`config.mk`:
```
export PLATFORM = asap7
export DESIGN_NAME = maze_walker
export DESIGN_NICKNAME = d
export VERILOG_FILES = /design/src/rtl/maze_walker.sv
export SDC_FILE = /design/constraint.sdc
export NUM_CORES = 1
export LEC_CHECK = 0
export CAP_MARGIN = 20
export CORE_MARGIN = 1.2
export CORE_UTILIZATION = 35
export CORNER = TC
export CTS_CLUSTER_SIZE = 20
export DETAILED_ROUTE_END_ITERATION = 7
export DONT_BUFFER_PORTS = 1
export PLACE_DENSITY = 0.57
export SLEW_MARGIN = 20
export SYNTH_ARGS = -nofsm -noshare
export SYNTH_HDL_FRONTEND = slang
export SYNTH_SLANG_ARGS = --single-unit
```
`constraint.sdc`:
```
# times in ps, capacitances in fF
create_clock -name clk -period 376 [get_ports clk]
set_input_delay 37.6 -clock clk [delete_from_list [all_inputs] [get_ports clk]]
set_output_delay 37.6 -clock clk [all_outputs]
set_load 5 [all_outputs]
```
`src/rtl/maze_walker.sv`:
```
// Depth-first maze solver: walks a 2^COORD_W x 2^COORD_W grid from (0,0) to the far corner.
// It queries cells one at a time and keeps the accepted moves on a stack for replay.
// Latency: one state transition per cycle. A cell query is held until mem_valid arrives.
// Backpressure: the replay holds move steady while move_ready is low.
// Optional feature: define MAZE_WALKER_STEP_CNT_EN to add the 16-bit step_count output.
//   clk, rst                  : clock, synchronous active-high reset
//   start                     : begin a solve (accepted only when idle)
//   mem_rd, mem_x, mem_y      : cell query request and address
//   mem_valid, mem_wall       : query answer (wall=1 means blocked)
//   X, Y                      : current position
//   busy, done, fail          : status
//   move_valid, move, move_ready : path replay handshake
//   step_count                : forward + backtrack moves, saturating (optional)
module maze_walker #(
  parameter int COORD_W     = 4,
  parameter int STACK_DEPTH = 16
) (
  input  logic               clk,
  input  logic               rst,
  input  logic               start,
  output logic               mem_rd,
  output logic [COORD_W-1:0] mem_x,
  output logic [COORD_W-1:0] mem_y,
  input  logic               mem_valid,
  input  logic               mem_wall,
  output logic [COORD_W-1:0] X,
  output logic [COORD_W-1:0] Y,
  output logic               busy,
  output logic               done,
  output logic               fail,
  output logic               move_valid,
  output logic [1:0]         move,
  input  logic               move_ready
`ifdef MAZE_WALKER_STEP_CNT_EN
  ,
  output logic [15:0]        step_count
`endif
);

  localparam int SP_W  = $clog2(STACK_DEPTH + 1);
  localparam int IDX_W = $clog2(STACK_DEPTH);
  localparam logic [COORD_W-1:0] CMAX = '1;
  localparam logic [COORD_W-1:0] ONE  = COORD_W'(1);

  typedef enum logic [2:0] {IDLE, PROBE, WAIT, BACK, REPLAY} state_t;

  state_t            state, state_n;
  logic [COORD_W-1:0] x_r, y_r, x_n, y_n;
  logic [2:0]        d_r, d_n;          // candidate direction; 4 means all tried
  logic [SP_W-1:0]   sp_r, sp_n;        // number of entries on the stack
  logic [SP_W-1:0]   rp_r, rp_n;        // replay read pointer
  logic              done_r, done_n, fail_r, fail_n;
  logic              push;
  logic [1:0]        stack [STACK_DEPTH];

  logic [1:0]        dir, top;
  logic [SP_W-1:0]   sp_m1;
  logic              off, skip, full, at_goal;
  logic [COORD_W-1:0] fwd_x, fwd_y, bk_x, bk_y;

  // Neighbour of (x,y) in direction d; only meaningful when the move stays on-grid.
  function automatic logic [2*COORD_W-1:0] next_cell(input logic [COORD_W-1:0] x,
                                                      input logic [COORD_W-1:0] y,
                                                      input logic [1:0] d);
    logic [COORD_W-1:0] nx, ny;
    nx = x;
    ny = y;
    case (d)
      2'd0:    nx = x + ONE;
      2'd1:    ny = y + ONE;
      2'd2:    ny = y - ONE;
      default: nx = x - ONE;
    endcase
    return {nx, ny};
  endfunction

  assign dir   = d_r[1:0];
  assign sp_m1 = sp_r - SP_W'(1);
  assign top   = stack[sp_m1[IDX_W-1:0]];
  assign full  = (sp_r == SP_W'(STACK_DEPTH));

  assign {fwd_x, fwd_y} = next_cell(x_r, y_r, dir);
  // The reverse of a stored direction is its bitwise inverse.
  assign {bk_x, bk_y}   = next_cell(x_r, y_r, ~top);
  assign at_goal        = (fwd_x == CMAX) && (fwd_y == CMAX);

  always_comb begin
    off = 1'b0;
    case (dir)
      2'd0:    off = (x_r == CMAX);
      2'd1:    off = (y_r == CMAX);
      2'd2:    off = (y_r == '0);
      default: off = (x_r == '0);
    endcase
  end

  // Never probe straight back into the cell we just came from.
  assign skip = off || ((sp_r != '0) && (dir == ~top));

  always_comb begin
    state_n = state;
    x_n     = x_r;
    y_n     = y_r;
    d_n     = d_r;
    sp_n    = sp_r;
    rp_n    = rp_r;
    done_n  = done_r;
    fail_n  = fail_r;
    push    = 1'b0;
    case (state)
      IDLE: begin
        if (start) begin
          x_n     = '0;
          y_n     = '0;
          sp_n    = '0;
          rp_n    = '0;
          d_n     = '0;
          done_n  = 1'b0;
          fail_n  = 1'b0;
          state_n = PROBE;
        end
      end
      PROBE: begin
        if (d_r[2])    state_n = BACK;
        else if (skip) d_n = d_r + 3'd1;
        else           state_n = WAIT;
      end
      WAIT: begin
        if (mem_valid) begin
          if (mem_wall) begin
            d_n     = d_r + 3'd1;
            state_n = PROBE;
          end else if (full) begin
            fail_n  = 1'b1;
            state_n = IDLE;
          end else begin
            push    = 1'b1;
            sp_n    = sp_r + SP_W'(1);
            x_n     = fwd_x;
            y_n     = fwd_y;
            d_n     = '0;
            rp_n    = '0;
            state_n = at_goal ? REPLAY : PROBE;
          end
        end
      end
      BACK: begin
        if (sp_r == '0) begin
          fail_n  = 1'b1;
          state_n = IDLE;
        end else begin
          sp_n    = sp_m1;
          x_n     = bk_x;
          y_n     = bk_y;
          d_n     = {1'b0, top} + 3'd1;
          // Popping a direction-3 entry leaves nothing to try here: keep unwinding.
          state_n = (top == 2'd3) ? BACK : PROBE;
        end
      end
      REPLAY: begin
        if (move_ready) begin
          if (rp_r == sp_m1) begin
            done_n  = 1'b1;
            state_n = IDLE;
          end else begin
            rp_n = rp_r + SP_W'(1);
          end
        end
      end
      default: state_n = IDLE;
    endcase
  end

  always_ff @(posedge clk) begin
    if (rst) begin
      state  <= IDLE;
      x_r    <= '0;
      y_r    <= '0;
      d_r    <= '0;
      sp_r   <= '0;
      rp_r   <= '0;
      done_r <= 1'b0;
      fail_r <= 1'b0;
    end else begin
      state  <= state_n;
      x_r    <= x_n;
      y_r    <= y_n;
      d_r    <= d_n;
      sp_r   <= sp_n;
      rp_r   <= rp_n;
      done_r <= done_n;
      fail_r <= fail_n;
    end
  end

  // Stack contents need no reset: sp_r alone defines what is valid.
  always_ff @(posedge clk) begin
    if (push) stack[sp_r[IDX_W-1:0]] <= dir;
  end

  assign mem_rd     = (state == WAIT);
  assign mem_x      = mem_rd ? fwd_x : '0;
  assign mem_y      = mem_rd ? fwd_y : '0;
  assign move_valid = (state == REPLAY);
  assign move       = move_valid ? stack[rp_r[IDX_W-1:0]] : 2'd0;
  assign X          = x_r;
  assign Y          = y_r;
  assign busy       = (state != IDLE);
  assign done       = done_r;
  assign fail       = fail_r;

`ifdef MAZE_WALKER_STEP_CNT_EN
  logic        stepped;
  logic [15:0] step_r;

  assign stepped = ((state == WAIT) && mem_valid && !mem_wall && !full) ||
                   ((state == BACK) && (sp_r != '0));

  always_ff @(posedge clk) begin
    if (rst)                            step_r <= '0;
    else if ((state == IDLE) && start)  step_r <= '0;
    else if (stepped && (step_r != 16'hFFFF)) step_r <= step_r + 16'd1;
  end

  assign step_count = step_r;
`endif

endmodule
```
==> metrics.txt, run 1 <==
worst endpoint required time=approximately 440 ps; r2r setup slk=-10 ps; wl on M2=645 um; grt total ovfl=0; M3 wire len=793 um; Simple-Gate Fraction of Synth Area=about 29%; Die Area=about 270 um^2; Yosys reg bits=62; worst-path maximum fanout=6; Max-slew headroom=58.4%; Longest Clk Path Bufs=2; Initial DRT Pass Iterations=4; post-synthesis sequential area ratio=between 20% and 30%; Slew @ Worst Pin=between 100 and 150 ps; later-pin clock latency in the skew report=64 ps; TritonCTS clock tree=built; CP Class=register to register; Startpoint Class=register; largest net degree at the start of global routing=22; Final Non-Filler Cells=723; Initial Util=35.8%; GPL Wtd Cong=0.572; diode count=0; Avg WL per Cell=2.23 um; CP max-delay cell=DFFHQNx2; Final Setup Violations=8; failing checks=negative setup slack; Area Growth Syn to Fin=11.7%; Slowest Stage Delay on Critical Path=between 70 and 80 ps; crit path buf inv count=1; area fraction in compound gates after synthesis=a little under a third; LEAKAGE=74.5 nW; Vias per Instance=7.34; Synthesis Warnings=1; Critical Path AT=447 ps; Total GRT Usage=7.32%; Design Power=between 1 and 1.5 mW; Final Critical Period=approximately 390 ps; hold slack final=4.93 ps; final antenna-violating net count=0; post-route cell area=76.6 um^2; Reg clk slew, reported paths=22 ps; post-layout worst setup margin=-9.75 ps; Netlist cell types=40; dpl hpwl=between 1000 and 1500 um; Placed Area=73.4 um^2; Yosys top cell by area=DFFHQNx1; port bufs=0; Slew Limit Fails=0; std cell rows=just over 50; total CTS buffers=9; pwr/cell area=about 15000 nW/um^2; # Max-Cap Violations=0; Worst path top cell family by delay=compound AO/OA/AOI/OAI gates; largest family of logic cells by synthesized area=compound AO/OA/AOI/OAI gates; post-synthesis adder-cell area fraction=0%; core area=192 um^2; DP Cell Count=699; cell mode on critical path=OA211x2; Fmax=2590 MHz; post-synth top area share=between 20% and 30%; io pins=29; share of cells above drive strength 1=40.7%; clock tree sinks=62; residual DRC count=0; Layout Nets=623; VDD IR max=~3200 uV; Mapped Area=68.6 um^2; syn_nets=589; H-tree depth=3; drt first-iter violations=approximately 180; CTS root buf=BUFx4; final setup skew=4.25 ps; vias in the first global route=4872; outcome=finished, violations left; Die Span Y=16.4 um; critical path endpoint category=register; Hold Crit Class=input port to register; final worst path period share=103%; Die X=16.4 um; Cells after Synth=between 500 and 600; Avg Inst Size Synth=~0.12 um^2; first-pass GRT wire length=2470 um; Synth area leaders=DFFHQNx1 (26%), NAND2x1 (9.4%), OA21x2 (8.3%), OA211x2 (5.9%), OR3x1 (5.4%); RSZ-0062 raised after global routing=true; WL final=1610 um; Fin. Hold Viols=0; crit-path cells=BUFx4f, OA211x2, AO211x2, OA211x2, OA211x2, AND3x2, OA211x2, OR4x1, AND3x2; M4 routed WL=145 um; vias after detailed routing=5306; xor and xnor fraction of the mapped netlist area=4.74%
[cells by family (layout without fill, tap and decap cells)]
logic type / count (synthesis) / in the layout
compound gates: 183 / 183
xor+xnor: 20 / 20
buf+inv: 99 / 137
flops: 62 / 62
simple gates: 219 / 219
[where the power goes]
part | switching (mW) | leakage [nW] | internal [mW] | total, mW
sequential | 0.0441 | 14.0 | 0.253 | 0.298
clock | 0.0728 | 2.69 | 0.0998 | 0.173
combinational | 0.345 | 57.8 | 0.301 | 0.646
total | 0.461 | 74.5 | 0.654 | 1.12
[timing repair]
action,4_1_cts,5_1_grt
hold endpoints to repair,11,2
setup buffers,3,2
setup endpoints to repair,9,46
pin swaps,0,7
hold buffers,2,2
resized for setup,6,7
[stage by stage]
step / setup WS [ps] / TNS (ps) / util (%)
6_report: -9.75 / -42.2 / 39.9
5_1_grt: -15.7 / -137 / 39.9
4_1_cts: -7.65 / -39.6 / 39.7
3_5_place_dp: -10.0 / -54.1 / 38.3
3_3_place_gp: -6.23 / -36.6 / 38.3
2_1_floorplan: -4.06 / -4.06 / -
[layout make-up]
cell class,count,area [um^2]
Tap cell,102,2.97
Sequential cell,62,18.1
Multi-Input combinational cell,422,44.9
Fill cell,937,115
Timing Repair Buffer,65,6.04
Clock inverter,1,0.0729
Inverter,57,2.55
Clock buffer,14,1.95
[worst min-delay path: cells and delay by family]
family             cells  cell delay, ps
AOI/OAI and AO/OA      2              29
and+or+nand+nor        1              16
[registers in the layout (all words and copies together), names as in the netlist, named ones only]
register  cells
stack        32
rp_r          5
sp_r          5
X             4
Y             4
d_r           3
state         3
done          1
fail          1
[routing by layer]
layer | share of wire, % | track usage [%] | up-vias
M7 | 0 | 0 | -
M6 | 0 | 0 | 0
M5 | 1.7 | 1.55 | 0
M4 | 9.0 | 2.79 | 19
M3 | 49 | 15.0 | 255
M2 | 40 | 16.1 | 2950
M1 | - | - | 2082
[cell usage after synthesis (all sizes together)]
cell type and instances:
AND2 33, AND3 20, AND4 9, AO21 37
AO211 6, AO22 5, AO221 7, AO222 1
AO31 2, AO32 1, AOI21 14, AOI211 1
AOI221 5, BUF 42, DFFHQN 62, INV 57
NAND2 76, NAND3 2, NOR2 22, NOR3 4
OA21 56, OA211 35, OA22 2, OA221 1
OAI21 8, OAI22 2, OR2 6, OR3 42
OR4 2, OR5 3, XNOR2 17, XOR2 3
[worst paths after layout]
check / from / cells past startpoint / to
max: sp_r[1] / 9 / Y[3]
max reg2reg: sp_r[1] / 9 / Y[3]
min reg2reg: done / 1 / done
min: rst / 3 / d_r[0]
[placed cells by master, fill, tap and decap left out, types with 3 or more instances in the layout]
cell      synthesis  final
BUFx6f            2      6
BUFx4             0      9
AO221x1           7      7
DFFHQNx2          0      3
INVx1            55     55
DFFHQNx1         62     59
AOI221x1          5      5
AND4x1            9      9
OR2x2             6      6
AND3x1           18     18
AO22x1            4      3
AO21x1           37     35
OR5x1             3      3
OR3x1            42     42
NOR2x1           22     21
NAND2x1          74     74
AO211x2           6      6
OA21x2           56     56
BUFx4f            0      3
AND2x2           33     31
AOI21x1          14     14
BUFx3             7     53
NOR3x1            4      4
OA211x2          35     35
OAI21x1           8      8
XNOR2x2          14     14
BUFx2            33      5
XNOR2x1           3      3
XOR2x2            3      3
No activity file was read; power rests on OpenSTA's default activity.
==> run 2: changes to the inputs <==
PLACE_DENSITY = 0.55   (was 0.57)
clock period = 410 ps   (was 376 ps; I/O delays follow)
==> metrics.txt, run 2 (synthesis gave the netlist of run 1 again) <==
outcome=complete, no violations (was finished, violations left); Hold Crit Class=input port to register (unchanged); dpl hpwl=1190 um (was 1200 um); Placed Area=71.0 um^2 (was 73.4 um^2); residual DRC count=0 (unchanged); Reg clk slew, reported paths=25 ps (was 22 ps); worst endpoint required time=471 ps (was 437 ps); Worst path top cell family by delay=compound AO/OA/AOI/OAI gates (unchanged); Critical Path AT=468 ps (was 447 ps); Worst Setup SP=sp_r[0] (was sp_r[1]); most common cell after layout, fill and taps aside=NAND2x1 (unchanged); CTS root buf=BUFx4 (unchanged); drt first-iter violations=100 (was 182); vias after detailed routing=5148 (was 5306); Final Critical Period=407 ps (was 386 ps); final worst path period share=99.4% (was 103%); later-pin clock latency in the skew report=65 ps (was 64 ps); worst-path maximum fanout=24 (was 6); GPL Wtd Cong=0.556 (was 0.572); hold path endpoint=X[2] (was d_r[0]); grt total ovfl=0 (unchanged); Slew Limit Fails=0 (unchanged); critical path endpoint category=register (unchanged); most frequent cells in the layout=NAND2x1 (74), DFFHQNx1 (62), OA21x2 (56) (was NAND2x1 (74), DFFHQNx1 (59), OA21x2 (56)); Util after Layout=38.3% (was 39.9%); hold path startpoint=rst (unchanged); Layout Nets=591 (was 623); post-layout worst setup margin=2.58 ps (was -9.75 ps); # Max-Cap Violations=0 (unchanged); vias in the first global route=4760 (was 4872); first-pass GRT wire length=2520 um (was 2470 um); dpl ws=6.11 ps (was -10.0 ps); diode count=0 (unchanged); Worst Hold Depth=2 (was 3); clock tree sinks=62 (unchanged); total CTS buffers=9 (unchanged); cell mode on critical path=OA211x2 (unchanged); RSZ-0062 raised after global routing=true (unchanged); Die X=16.4 um (unchanged); std cell rows=51 (unchanged); WL final=1620 um (was 1610 um); hold slack final=7.57 ps (was 4.93 ps); H-tree depth=3 (unchanged); Final Non-Filler Cells=692 (was 723); DP Cell Count=672 (was 699); Avg WL per Cell=2.34 um (was 2.23 um); VDD IR max=3360 uV (was 3200 uV); Area Growth Syn to Fin=7.16% (was 11.7%); Vias per Instance=7.44 (was 7.34); r2r setup slk=3 ps (was -10 ps); Slew @ Worst Pin=126 ps (was 133 ps); Fin. Hold Viols=0 (unchanged); largest net degree at the start of global routing=25 (was 22); Startpoint Class=register (unchanged); Largest register FFs=32 (unchanged); Final Setup Violations=0 (was 8); CP Class=register to register (unchanged); CP max-delay cell=DFFHQNx1 (was DFFHQNx2); Max-slew headroom=60.8% (was 58.4%); final setup skew=4.66 ps (was 4.25 ps); share of cells above drive strength 1=36.8% (was 40.7%); Slowest Stage Delay on Critical Path=59 ps (was 78 ps); Die Span Y=16.4 um (unchanged); io pins=29 (unchanged); worst r2r src=sp_r[0] (was sp_r[1]); LEAKAGE=67.9 nW (was 74.5 nW); Initial DRT Pass Iterations=4 (unchanged); Total GRT Usage=7.43% (was 7.32%); Longest Clk Path Bufs=2 (unchanged); worst flop-to-flop path endpoint=Y[3] (unchanged); Die Area=269 um^2 (unchanged); Fmax=2450 MHz (was 2590 MHz); core area=192 um^2 (unchanged); TritonCTS clock tree=built (unchanged); crit-path cells=BUFx10, OR3x1, OA211x2, AO211x2, OA211x2, OA211x2, AND3x2, OA211x2, OR4x1, AND3x2 (was BUFx4f, OA211x2, AO211x2, OA211x2, OA211x2, AND3x2, OA211x2, OR4x1, AND3x2); port bufs=0 (unchanged); crit path buf inv count=1 (unchanged); Initial Util=35.8% (unchanged); pwr/cell area=13500 nW/um^2 (was 14600 nW/um^2); post-route cell area=73.5 um^2 (was 76.6 um^2); final antenna-violating net count=0 (unchanged); worst r2r path cells=10 (was 9)
run 2: cell count changes in the layout (fill, tap and decap cells not counted), moves of 2 or more:
cell / before / now
DFFHQNx2: 3 / 0
BUFx4f: 3 / 0
DFFHQNx1: 59 / 62
AO21x2: 2 / 0
INVx5: 0 / 2
AND2x2: 31 / 33
BUFx3: 53 / 26
BUFx6f: 6 / 2
AND2x4: 2 / 0
AO21x1: 35 / 37
run 2: worst max path at each step:
| stage | endpoint | slack [ps] | depth (start not counted) |
|---|---|---|---|
| floorplan | rp_r[4] | 15 | 10 |
| global placement | X[3] | 11 | 10 |
| detailed placement | X[3] | 6 | 10 |
| CTS | X[3] | 6 | 10 |
| global route | state[2] | -3 | 10 |
| finish | Y[3] | 3 | 10 |
run 2: per-stage QoR:
step,setup TNS [ps],power (mW)
after floorplan,0,0.770
after global placement,0,0.826
after detailed placement,0,0.832
after CTS,0,0.995
after global routing,-5.06,1.03
final,0,0.994
run 2: what timing repair did:
item,4_1_cts,5_1_grt
endpoints found under the setup margin,0,35
hold buffers,2,2
hold endpoints to repair,11,1
resized for setup,0,3
setup buffers,0,0
run 2: final cells by class:
class / instances / area [um^2]
Clock inverter: 4 / 0.394
Clock buffer: 12 / 1.76
Inverter: 57 / 2.54
Sequential cell: 62 / 18.1
Tap cell: 102 / 2.97
Multi-Input combinational cell: 422 / 44.7
Timing Repair Buffer: 33 / 3.06
Fill cell: 981 / 118
run 2: power by group:
| group | internal (mW) | switching, mW | leakage (nW) |
|---|---|---|---|
| clock network | 0.0896 | 0.0768 | 2.89 |
| registers | 0.231 | 0.0435 | 13.8 |
| logic | 0.247 | 0.306 | 51.2 |
| total | 0.568 | 0.426 | 67.9 |
run 2: per-layer routing:
| layer | GRT usage (%) | part of all wire [%] | wire, um | up-vias |
|---|---|---|---|---|
| M1 | - | - | - | 2018 |
| M4 | 2.43 | 7.2 | 116 | 19 |
| M6 | 0 | 0 | 0 | 0 |
| M7 | 0 | 0 | 0 | - |
| M3 | 15.1 | 49 | 799 | 227 |
| M5 | 1.70 | 2.0 | 33 | 0 |
| M2 | 16.7 | 41 | 666 | 2884 |
==> run 3: changes to the inputs <==
clock period = 390 ps   (was 410 ps; I/O delays follow)
==> metrics.txt, run 3 (synthesis gave the netlist of run 1 again) <==
outcome=finished, violations left (was complete, no violations); failing checks=negative setup slack; critical path endpoint category=register (unchanged); residual DRC count=0 (unchanged); worst r2r path cells=10 (unchanged); post-layout worst setup margin=-1.20 ps (was 2.58 ps); clock tree sinks=62 (unchanged); final setup skew=4.02 ps (was 4.66 ps); total CTS buffers=9 (unchanged); Avg WL per Cell=2.28 um (was 2.34 um); H-tree depth=3 (unchanged); fillers=937 (was 981); Initial DRT Pass Iterations=4 (unchanged); CP endpoint=Y[3] (unchanged); RSZ-0062 raised after global routing=true (unchanged); r2r setup slk=-1 ps (was 3 ps); Max-slew headroom=62.2% (was 60.8%); # Max-Cap Violations=0 (unchanged); Critical Path AT=450 ps (was 468 ps); io pins=29 (unchanged); port bufs=0 (unchanged); dpl hpwl=1200 um (was 1190 um); Total GRT Usage=7.38% (was 7.43%); Area Growth Syn to Fin=8.56% (was 7.16%); TritonCTS clock tree=built (unchanged); Die Span Y=16.4 um (unchanged); std cell rows=51 (unchanged); Hold Crit Class=input port to register (unchanged); Slew @ Worst Pin=121 ps (was 126 ps); Largest register FFs=32 (unchanged); post-route cell area=74.5 um^2 (was 73.5 um^2); WL final=1610 um (was 1620 um); worst flop-to-flop path endpoint=Y[3] (unchanged); later-pin clock latency in the skew report=64 ps (was 65 ps); CP Class=register to register (unchanged); pwr/cell area=13600 nW/um^2 (was 13500 nW/um^2); final worst path period share=100% (was 99.4%); diode count=0 (unchanged); most frequent cells in the layout=NAND2x1 (74), DFFHQNx1 (61), OA21x2 (56) (was NAND2x1 (74), DFFHQNx1 (62), OA21x2 (56)); grt total ovfl=0 (unchanged); Die Area=269 um^2 (unchanged); worst endpoint required time=449 ps (was 471 ps); GPL Wtd Cong=0.574 (was 0.556); Worst Setup SP=sp_r[0] (unchanged); Die X=16.4 um (unchanged); Final Critical Period=391 ps (was 407 ps); Initial Util=35.8% (unchanged); hold slack final=4.49 ps (was 7.57 ps); DP Cell Count=687 (was 672); Fmax=2560 MHz (was 2450 MHz); CTS root buf=BUFx4 (unchanged); largest net degree at the start of global routing=22 (was 25); worst-path maximum fanout=9 (was 24); dpl ws=1.05 ps (was 6.11 ps); Vias per Instance=7.52 (was 7.44); Final Non-Filler Cells=709 (was 692); Layout Nets=610 (was 591); LEAKAGE=70.6 nW (was 67.9 nW); first-pass GRT wire length=2490 um (was 2520 um); vias in the first global route=4817 (was 4760); Final Setup Violations=1 (was 0); Startpoint Class=register (unchanged); Fin. Hold Viols=0 (unchanged); worst r2r src=sp_r[0] (unchanged); core area=192 um^2 (unchanged); VDD IR max=3040 uV (was 3360 uV); Placed Area=72.4 um^2 (was 71.0 um^2); drt first-iter violations=172 (was 100); most common cell after layout, fill and taps aside=NAND2x1 (unchanged); Reg clk slew, reported paths=22 ps (was 25 ps); Slew Limit Fails=0 (unchanged); vias after detailed routing=5332 (was 5148); final antenna-violating net count=0 (unchanged); share of cells above drive strength 1=38.6% (was 36.8%); Longest Clk Path Bufs=2 (unchanged)
[run 3: cell count changes in the layout (fill, tap and decap cells not counted), sizes merged]
cell,delta
BUF,+20
INV,-3
[run 3: worst max-delay path: stages, from the launching register on]
cell	delay (ps)
DFFHQNx1	59
BUFx6f	29
OR3x1	29
OA211x2	35
AO211x2	24
OA211x2	44
OA211x2	51
AND3x2	27
OA211x2	31
OR4x1	37
AND3x2	18
[run 3: how the worst min path moves through the flow]
stage,slack [ps],start,end,depth (start not counted)
after floorplan,52,done,done,1
after global placement,39,rst,X[2],1
after detailed placement,39,rst,X[2],1
after CTS,2,mem_wall,d_r[0],2
after global routing,0.5,mem_wall,d_r[0],2
final,4,mem_wall,d_r[0],2
[run 3: timing repair]
action                     in CTS  in global routing
hold buffers                    2                  0
hold endpoints to repair       11                  0
setup buffers                   1                  5
gates resized for setup         0                  2
setup endpoints to repair       3                  7
pin swaps                       1                  2
[run 3: power breakdown]
part           switching [mW]  total, mW  internal [mW]  leakage (nW)
clock                  0.0667      0.123         0.0567          1.56
combinational           0.328      0.603          0.276          55.1
sequential             0.0448      0.289          0.244          13.9
total                   0.439       1.02          0.576          70.6
[run 3: through the flow]
| stage | util [%] | total power [mW] | setup TNS [ps] |
|---|---|---|---|
| 2_1_floorplan | - | 0.810 | 0 |
| 3_3_place_gp | 37.7 | 0.888 | 0 |
| 3_5_place_dp | 37.7 | 0.892 | 0 |
| 4_1_cts | 38.6 | 1.01 | -1.80 |
| 5_1_grt | 38.8 | 1.05 | -19.8 |
| 6_report | 38.8 | 1.02 | -1.20 |
[run 3: layout make-up]
class                   count  area (um^2)  share of cell area [%]
inverters                  57         2.55                    3.42
repair buffers             52         4.81                    6.46
clock buffers              13         1.30                    1.74
multi-input cells         422         44.7                    60.0
flip-flops and latches     62         18.1                    24.3
well taps                 102         2.97                    3.99
clock inverters             1       0.0729                  0.0978
[run 3: layer usage]
layer	GRT usage, %	wire length [um]
M6	0	0
M4	1.77	121
M2	17.1	665
M3	14.7	782
M7	0	0
M5	2.30	45
